**config.mk**
```make
export PLATFORM = asap7
export DESIGN_NAME = anunciador_alarme_temperatura
export DESIGN_NICKNAME = d
export VERILOG_FILES = /design/src/rtl/anunciador_pkg.sv /design/src/rtl/gerador_pulso_sirene.sv /design/src/rtl/anunciador_alarme_temperatura.sv
export SDC_FILE = /design/constraint.sdc
export NUM_CORES = 1
export LEC_CHECK = 0
export BUFFER_PORTS_ARGS = -buffer_cell BUFx2_ASAP7_75t_R
export CORE_MARGIN = 3
export CORE_UTILIZATION = 58
export CORNER = BC
export CTS_BUF_LIST = BUFx4_ASAP7_75t_R
export DETAILED_ROUTE_END_ITERATION = 10
export PLACE_DENSITY_LB_ADDON = 0.12
export SLEW_MARGIN = 20
export SYNTH_ARGS = -nofsm -noshare
export SYNTH_HDL_FRONTEND = slang
export SYNTH_SLANG_ARGS = --single-unit
```
**constraint.sdc**
```tcl
# times in ps, capacitances in fF
create_clock -name i_clk -period 231 [get_ports i_clk]
set_clock_uncertainty 10 [all_clocks]
set_input_delay 34.65 -clock i_clk [delete_from_list [all_inputs] [get_ports i_clk]]
set_output_delay 34.65 -clock i_clk [all_outputs]
set_load 10 [all_outputs]
```
**src/rtl/anunciador_pkg.sv**
```systemverilog
// Shared constants for the temperature alarm annunciator:
// state codes, sensor bit positions and default flag count.
package anunciador_pkg;

    localparam logic [1:0] EST_NORMAL      = 2'd0;
    localparam logic [1:0] EST_ALARME      = 2'd1;
    localparam logic [1:0] EST_RECONHECIDO = 2'd2;
    localparam logic [1:0] EST_ESCALADO    = 2'd3;

    typedef enum logic [1:0] {
        ST_NORMAL      = EST_NORMAL,
        ST_ALARME      = EST_ALARME,
        ST_RECONHECIDO = EST_RECONHECIDO,
        ST_ESCALADO    = EST_ESCALADO
    } estado_t;

    localparam int IDX_SC    = 0;
    localparam int IDX_S1    = 1;
    localparam int IDX_S2    = 2;
    localparam int IDX_S3    = 3;
    localparam int IDX_TUBSR = 4;
    localparam int IDX_TUBSS = 5;
    localparam int IDX_REA   = 6;

    localparam int N_SENS_DEF = IDX_REA + 1;

endpackage

```
**src/rtl/gerador_pulso_sirene.sv**
```systemverilog
// Siren square-wave generator: half-period of PULSE_DIV cycles,
// restart forces the output high and restarts the count.
module gerador_pulso_sirene #(
    parameter int PULSE_DIV = 4
) (
    input  logic i_clk,
    input  logic i_rst,
    input  logic i_en,
    input  logic i_restart,
    output logic o_pulso
);

    localparam int CW = $clog2(PULSE_DIV) + 1;
    localparam logic [CW-1:0] LAST = CW'(PULSE_DIV - 1);

    logic [CW-1:0] r_cnt;
    logic          r_pulso;

    always_ff @(posedge i_clk) begin
        if (i_rst) begin
            r_cnt   <= '0;
            r_pulso <= 1'b0;
        end else if (i_restart) begin
            r_cnt   <= '0;
            r_pulso <= 1'b1;
        end else if (i_en) begin
            if (r_cnt == LAST) begin
                r_cnt   <= '0;
                r_pulso <= ~r_pulso;
            end else begin
                r_cnt <= r_cnt + 1'b1;
            end
        end
    end

    assign o_pulso = r_pulso;

endmodule

```
**src/rtl/anunciador_alarme_temperatura.sv**
```systemverilog
// Temperature alarm annunciator: lamp/first-out latching, operator
// acknowledge, escalation to SCRAM and re-arm sequencing.
module anunciador_alarme_temperatura
    import anunciador_pkg::*;
#(
    parameter int N_SENS      = N_SENS_DEF,
    parameter int PULSE_DIV   = 4,
    parameter int ESC_TIMEOUT = 16
) (
    input  logic              i_clk,
    input  logic              i_rst,
    input  logic [N_SENS-1:0] i_flagTemp,
    input  logic              i_alarmeSonoroTemperatura,
    input  logic              i_reconhecer,
    input  logic              i_rearme,
    output logic              o_sirene,
    output logic [N_SENS-1:0] o_luzes,
    output logic [N_SENS-1:0] o_primeiroAlarme,
    output logic              o_scramReq,
    output logic              o_inconsistencia,
    output logic [1:0]        o_estado
);

    localparam int EW = $clog2(ESC_TIMEOUT) + 1;
    localparam logic [EW-1:0] ESC_LAST = EW'(ESC_TIMEOUT - 1);

    estado_t           r_estado;
    logic [N_SENS-1:0] r_luzes;
    logic [N_SENS-1:0] r_primeiro;
    logic [EW-1:0]     r_esc_cnt;
    logic              r_ack_q;
    logic              r_alarme_q;
    logic              r_incons;

    estado_t           w_estado_nx;
    logic [N_SENS-1:0] w_luzes_nx;
    logic [N_SENS-1:0] w_primeiro_nx;
    logic [EW-1:0]     w_esc_nx;
    logic              w_trip;
    logic              w_ack;
    logic              w_novo;
    logic              w_restart;
    logic              w_en;
    logic              w_pulso;

    assign w_trip = (|i_flagTemp) | i_alarmeSonoroTemperatura;
    assign w_ack  = i_reconhecer & ~r_ack_q;
    // Re-alarm: a flag not currently lit, or a fresh aggregate alarm
    assign w_novo = (|(i_flagTemp & ~r_luzes))
                  | (i_alarmeSonoroTemperatura & ~r_alarme_q);

    always_ff @(posedge i_clk) begin
        if (i_rst) begin
            r_estado   <= ST_NORMAL;
            r_luzes    <= '0;
            r_primeiro <= '0;
            r_esc_cnt  <= '0;
            r_ack_q    <= 1'b0;
            r_alarme_q <= 1'b0;
            r_incons   <= 1'b0;
        end else begin
            r_estado   <= w_estado_nx;
            r_luzes    <= w_luzes_nx;
            r_primeiro <= w_primeiro_nx;
            r_esc_cnt  <= w_esc_nx;
            r_ack_q    <= i_reconhecer;
            r_alarme_q <= i_alarmeSonoroTemperatura;
            r_incons   <= r_incons
                        | (i_alarmeSonoroTemperatura != (|i_flagTemp));
        end
    end

    always_comb begin
        w_estado_nx   = r_estado;
        w_luzes_nx    = r_luzes;
        w_primeiro_nx = r_primeiro;
        w_esc_nx      = r_esc_cnt;
        w_restart     = 1'b0;
        w_en          = 1'b0;
        unique case (r_estado)
            ST_NORMAL: begin
                w_luzes_nx    = '0;
                w_primeiro_nx = '0;
                w_esc_nx      = '0;
                if (w_trip) begin
                    w_estado_nx   = ST_ALARME;
                    w_luzes_nx    = i_flagTemp;
                    w_primeiro_nx = i_flagTemp;
                    w_restart     = 1'b1;
                end
            end
            ST_ALARME: begin
                w_en       = 1'b1;
                w_luzes_nx = r_luzes | i_flagTemp;
                if (r_esc_cnt != '1) begin
                    w_esc_nx = r_esc_cnt + 1'b1;
                end
                if (w_ack) begin
                    w_estado_nx = ST_RECONHECIDO;
                    w_luzes_nx  = r_luzes & i_flagTemp;
                end else if (r_esc_cnt == ESC_LAST) begin
                    w_estado_nx = ST_ESCALADO;
                end
            end
            ST_RECONHECIDO: begin
                w_luzes_nx = i_flagTemp;
                if (w_novo) begin
                    w_estado_nx = ST_ALARME;
                    w_luzes_nx  = r_luzes | i_flagTemp;
                    w_esc_nx    = '0;
                    w_restart   = 1'b1;
                end else if (!w_trip) begin
                    w_estado_nx   = ST_NORMAL;
                    w_luzes_nx    = '0;
                    w_primeiro_nx = '0;
                end
            end
            ST_ESCALADO: begin
                w_luzes_nx = r_luzes | i_flagTemp;
                if (i_rearme && !w_trip) begin
                    w_estado_nx   = ST_NORMAL;
                    w_luzes_nx    = '0;
                    w_primeiro_nx = '0;
                    w_esc_nx      = '0;
                end
            end
        endcase
    end

    gerador_pulso_sirene #(
        .PULSE_DIV (PULSE_DIV)
    ) u_sirene (
        .i_clk     (i_clk),
        .i_rst     (i_rst),
        .i_en      (w_en),
        .i_restart (w_restart),
        .o_pulso   (w_pulso)
    );

    assign o_sirene = (r_estado == ST_ALARME) ? w_pulso
                                              : (r_estado == ST_ESCALADO);
    assign o_luzes          = r_luzes;
    assign o_primeiroAlarme = r_primeiro;
    assign o_scramReq       = (r_estado == ST_ESCALADO);
    assign o_inconsistencia = r_incons;
    assign o_estado         = r_estado;

endmodule

```
==> summary.md, run 1 <==
| Metric | Value |
|---|---|
| CTS buffer count | `3` |
| Die area | `155.0 µm²` |
| Most numerous cell in the Yosys netlist | `DFFHQNx1` |
| H-tree depth | `1` |
| Top Metal Used | `M5` |
| Top cells by count, synth | `DFFHQNx1 (28), INVx1 (24), NAND2x1 (19)` |
| Chip Height | `12.45 µm` |
| Final hold violations | `0` |
| Port bufs | `30` |
| # clock sinks | `28` |
| Gr ovfl total | `0` |
| Starting Density | `63.71%` |
| Setup Viol. Count Final | `0` |
| Die width | `12.45 µm` |
| DR vias/cell | `6.546` |
| Ys flop type | `DFFHQNx1` |
| Largest cells by area after synthesis | `DFFHQNx1 (34%), NAND2x1 (6.9%), AOI211x1 (6.5%)` |
| Placeable Area | `37.85 µm²` |
| Outcome | `completed` |
| # rows | `22` |
| Largest net degree at the start of global routing | `15` |
| Unrepaired setup endpoints after global routing | `no` |
| Setup TNS | `0 ps` |
| DR WL/cell | `1.881 µm` |
| Post-route cell area | `26.94 µm²` |
| Router iterations before antenna repair | `3` |
| Upper clock frequency limit | `4.564 GHz` |
| Fraction of layout cells with a size suffix above 1 | `35.19%` |
| Vias in the first global route | `1652` |
| Clk root buf | `BUFx4` |
| Synth-to-layout area growth | `11.73%` |
| #FFs+latches synth | `28` |
| Static Leak | `0.01484 µW` |
| First-pass GRT wire length | `781 µm` |
| Fill count | `207` |
| Worst vdd ir | `0.005487 V` |
| Slew HR | `77.52%` |
| Kind of critical path | `flop to output pin` |
| Syn_nets | `204` |
| Area after DPL | `26.49 µm²` |
| Final Slew Violations | `0` |
| Worst Max-Slew Pin Slew | `71.95 ps` |
| Asr flop ratio synth | `0%` |
| Drc violations | `0` |
| CP arrival | `174 ps` |
| Clock slew at reported path FFs | `22 ps` |
| Fin worst setup slack | `11.88 ps` |
| Yosys top cell by area | `DFFHQNx1` |
| Routed M2 length | `189 µm` |
| CTS tree | `done` |
| Via count | `1702` |
| CP Max Fanout | `11` |
| Yosys warning total | `1` |
| Ant. Diodes | `0` |
| M3 Wirelength | `215 µm` |
| Netlist cell types | `31` |
| Period minus WS final | `219.1 ps` |
| Routed wl M4 | `64 µm` |
| Clock insertion delay at the later pin of the skew report | `41 ps` |
| Sequential share of the synthesized area | `33.86%` |
| Synthesized area | `24.12 µm²` |
| Total Wirelength | `489 µm` |
| Pre-CTS setup slack | `18.33 ps` |
| Area share of the largest cell type after synthesis | `33.86%` |
| Detailed Place HPWL | `396 µm` |
| Routed Antenna Nets | `0` |
| Crit path launch type | `flop` |
| GRT Resource Usage Total | `3.840%` |
| Avg Cell Area, Syn | `0.1256 µm²` |
| Cells after Synth | `192` |
| NumNets Final | `230` |
| Total chip power | `462.0 µW` |
| Clock Tree Buf Depth | `2` |
| Hold WC Path Type | `input port to flop` |
| Starting DRT DRC Count | `56` |
| WP data required | `186 ps` |
| Worst R2R Setup Slack | `32 ps` |
| Power Dens Cells | `17150 nW/µm²` |
| Critical path endpoint category | `output pin` |
| Ports | `31` |
| Max-cap violations | `0` |
| RD Place Congestion | `0.4980` |
| Period utilization | `94.86%` |
[worst paths after layout]
kind | start | end | cells past startpoint
min | i_alarmeSonoroTemperatura | r_alarme_q$_SDFF_PP0_ | 2
max | o_estado[0]$_SDFFE_PP0P_ | o_scramReq | 3
min reg2reg | u_sirene.r_cnt[2]$_SDFFE_PP0P_ | u_sirene.r_cnt[2]$_SDFFE_PP0P_ | 3
max reg2reg | o_estado[0]$_SDFFE_PP0P_ | o_luzes[1]$_SDFF_PP0_ | 5
[timing repair]
item | CTS | global route
hold buffers | 2 | 0
endpoints found under the setup margin | 0 | 0
setup buffers | 0 | 0
gates resized for setup | 0 | 0
hold endpoints to repair | 2 | 0
[placed cells by master, fill, tap and decap left out, types with 6 or more instances in the layout]
cell type	instances
BUFx2	32
OR2x2	6
DFFHQNx1	28
AO21x1	6
OA21x2	11
NOR2x1	17
OA211x2	6
AOI21x1	10
AOI211x1	9
INVx1	24
NAND2x1	19
[layer usage]
metal	up-vias	global-route usage, %
M7	-	0
M6	0	0
M5	0	1.037
M4	19	2.327
M3	95	7.112
M2	894	8.244
M1	694	-
[power breakdown]
group / switching (µW) / total, µW / internal (µW)
clock: 53.8 / 85.5 / 31.7
sequential: 14.8 / 215 / 200
combinational: 103 / 162 / 59.3
[stage by stage]
stage          instances  util (%)  hold WS (ps)
3_5_place_dp         255     69.99         32.60
4_1_cts              260     71.19        0.9398
5_1_grt              260     71.19        0.3180
6_report             260     71.19         1.393
3_3_place_gp         255     69.99         31.87
2_1_floorplan        192         -         27.61
[flip-flops by register name, summed over array words and instances (netlist names)]
name,flops
o_estado,2
o_inconsistencia,1
o_luzes,7
o_primeiroAlarme,7
r_ack_q,1
r_alarme_q,1
r_esc_cnt,5
u_sirene.o_pulso,1
u_sirene.r_cnt,3
[cell type report]
cell class	count	area, µm²	area share [%]
inverters	26	1.239	4.600
repair buffers	37	2.770	10.28
well taps	44	1.283	4.762
multi-input cells	122	13.18	48.92
flip-flops and latches	28	8.165	30.30
clock buffers	3	0.3062	1.136
[cells by family after synthesis]
group,synth area share [%]
buf+inv,11.49
simple gates,23.10
xor+xnor,1.995
compound gates,29.56
flops,33.86
[critical path: stages (launching register included)]
cell	delay, ps
DFFHQNx1	66
OR2x2	33
INVx1	7
BUFx2	26
No activity file was read; power rests on OpenSTA's default activity.
==> inputs of run 2 (changes only) <==
ABC_AREA = 1   (was not set)
CORE_UTILIZATION = 59   (was 58)
==> summary.md, run 2 <==
| Metric | Value |
|---|---|
| Outcome | `completed` |
| Via count | `1791` |
| Crit-path slowest cell | `DFFHQNx1` |
| Ys flop type | `DFFHQNx1` |
| Die area | `163.1 µm²` |
| Switch Pwr | `507.0 µW` |
| CTS tree | `done` |
| Clock Tree Buf Depth | `2` |
| Largest net degree at the start of global routing | `24` |
| Ports | `31` |
| Detailed Place HPWL | `418.6 µm` |
| Synthesized area | `27.05 µm²` |
| CP cell instances | `BUFx3, NOR2x2, BUFx2` |
| H-tree depth | `1` |
| Period utilization | `89.65%` |
| Starting DRT DRC Count | `66` |
| Cell count after placement | `285` |
| Period minus WS final | `207.1 ps` |
| Power Dens Cells | `32750 nW/µm²` |
| Die width | `12.77 µm` |
| Final hold violations | `0` |
| Drc violations | `0` |
| Setup crit start | `o_estado[1]$_SDFFE_PP0P_` |
| Setup TNS | `0 ps` |
| Cells after Synth | `215` |
| NumNets Final | `255` |
| Worst vdd ir | `0.005152 V` |
| # Post-CTS Setup Buffers | `0` |
| Crit path launch type | `flop` |
| Most numerous cell in the Yosys netlist | `INVx1` |
| First-pass GRT wire length | `803 µm` |
| Vias in the first global route | `1724` |
| CTS buffer count | `3` |
| Fraction of layout cells with a size suffix above 1 | `27.80%` |
| Reg-to-Reg End | `o_estado[0]$_SDFFE_PP0P_` |
| Setup Viol. Count Final | `0` |
| Sequential Power Share | `29.9%` |
| Commonest non-fill, non-tap cell in the layout | `INVx1` |
| Sw Share | `52.03%` |
| Kind of critical path | `flop to output pin` |
| Slew HR | `62.60%` |
| Most frequent cells in the layout | `INVx1 (36), OAI21x1 (33), BUFx2 (31)` |
| Routed Antenna Nets | `0` |
| Chip Height | `12.77 µm` |
| Clock insertion delay at the later pin of the skew report | `41 ps` |
| Sequential share of the synthesized area | `30.19%` |
| Hold WC Path Type | `input port to flop` |
| DR WL/cell | `1.709 µm` |
| Yosys warning total | `1` |
| Synth-to-layout area growth | `10.03%` |
| Starting Density | `62.33%` |
| Finished Layout Cells | `289` |
| Int Power | `467.4 µW` |
| Syn_nets | `227` |
| Hold Buf Count CTS | `1` |
| Critical path endpoint category | `output pin` |
| Worst R2R Setup Slack | `30 ps` |
| CP Max Fanout | `4` |
| Final Slew Violations | `0` |
| Total Wirelength | `494 µm` |
| Router iterations before antenna repair | `2` |
| CP arrival | `162 ps` |
| Yosys top cell by area | `DFFHQNx1` |
| Reg-to-reg startpoint | `o_estado[0]$_SDFFE_PP0P_` |
| Worst reg-to-reg path cell count | `8` |
| Post-cts resize count | `0` |
| Port bufs | `30` |
| Placeable Area | `43.39 µm²` |
| Combinational power share | `61.3%` |
| Top cells by count, synth | `INVx1 (36), OAI21x1 (33), DFFHQNx1 (28)` |
| Asr flop ratio synth | `0%` |
| # rows | `24` |
| Upper clock frequency limit | `4.829 GHz` |
| Ant. Diodes | `0` |
| HP Start | `i_alarmeSonoroTemperatura` |
| GRT Resource Usage Total | `3.759%` |
| Clock power share | `8.8%` |
| Area share of the largest cell type after synthesis | `30.19%` |
| Setup crit end | `o_scramReq` |
| # clock sinks | `28` |
| Avg Cell Area, Syn | `0.1258 µm²` |
| Gr ovfl total | `0` |
| WP data required | `186 ps` |
| Clk root buf | `BUFx4` |
| Max incr delay on CP | `55 ps` |
| Worst Max-Slew Pin Slew | `119.7 ps` |
| Max-cap violations | `0` |
| Largest cells by area after synthesis | `DFFHQNx1 (30%), OAI21x1 (14%), AOI21x1 (9.9%)` |
| Netlist cell types | `25` |
| Unrepaired setup endpoints after global routing | `no` |
| DR vias/cell | `6.197` |
| RD Place Congestion | `0.5017` |
| Static Leak | `0.01660 µW` |
| Clock slew at reported path FFs | `21 ps` |
| #FFs+latches synth | `28` |
## run 2: cell count changes after synthesis, moves of 6 or more
cell / delta
AOI211x1: -9
AOI21x1: +13
AOI22x1: +6
BUFx3: -6
INVx1: +12
NOR2x1: -7
NOR2x2: +6
OA211x2: -6
OA21x2: -9
OAI21x1: +30
## run 2: area by class of cell
| type | instances | area (µm²) |
|---|---|---|
| Inverter | 40 | 1.895 |
| Tap cell | 48 | 1.400 |
| Multi-Input combinational cell | 133 | 15.21 |
| Fill cell | 242 | 13.63 |
| Sequential cell | 28 | 8.165 |
| Timing Repair Buffer | 37 | 2.785 |
| Clock buffer | 3 | 0.3062 |
## run 2: per-layer routing
layer / up-vias / GRT usage [%] / wire [µm] / part of all wire (%)
M1: 736 / - / - / -
M7: - / 0 / 0 / 0
M6: 0 / 0 / 0 / 0
M2: 966 / 7.243 / 177 / 36
M5: 0 / 1.253 / 21 / 4.3
M3: 67 / 7.569 / 239 / 48
M4: 22 / 2.198 / 55 / 11
## run 2: metrics by stage
step	util (%)	hold WS (ps)	setup slack (ps)	power, µW	cell area (µm²)
after detailed placement	67.71	30.95	28.53	901.8	29.38
after CTS	68.58	4.516	22.76	981.8	29.76
after global routing	68.58	5.576	19.59	1007	29.76
final	68.58	4.386	23.90	974.4	29.76
after floorplan	-	26.80	44.05	831.4	27.05
after global placement	67.71	29.45	33.05	895.2	29.38
## run 2: power by group through the flow
stage | combinational, µW | sequential [µW] | clock, µW
after CTS | 604 | 292 | 86.3
after detailed placement | 602 | 300 | 0
after global placement | 596 | 299 | 0
after global routing | 623 | 294 | 90.8
after floorplan | 547 | 284 | 0
final | 597 | 292 | 85.6
## run 2: logic make-up after synthesis
group	Yosys count	share of synthesized area, %
compound gates	73	31.91
simple gates	56	21.94
buf+inv	54	13.58
flops	28	30.19
xor+xnor	4	2.372
## run 2: worst min-delay path by stage
stage                                                end  depth (start not counted)
after floorplan                       r_ack_q$_SDFF_PP0_                          1
after global placement    u_sirene.r_cnt[2]$_SDFFE_PP0P_                          1
after detailed placement  u_sirene.r_cnt[2]$_SDFFE_PP0P_                          1
final                              r_alarme_q$_SDFF_PP0_                          3
after CTS                          r_alarme_q$_SDFF_PP0_                          3
after global routing                  r_ack_q$_SDFF_PP0_                          3
## run 2: worst max-delay path, delay by kind of cell, from the launching register on
family | cells | cell delay (ps)
flip-flops | 1 | 55
AND/OR/NAND/NOR | 1 | 11
buffers and inverters | 2 | 54
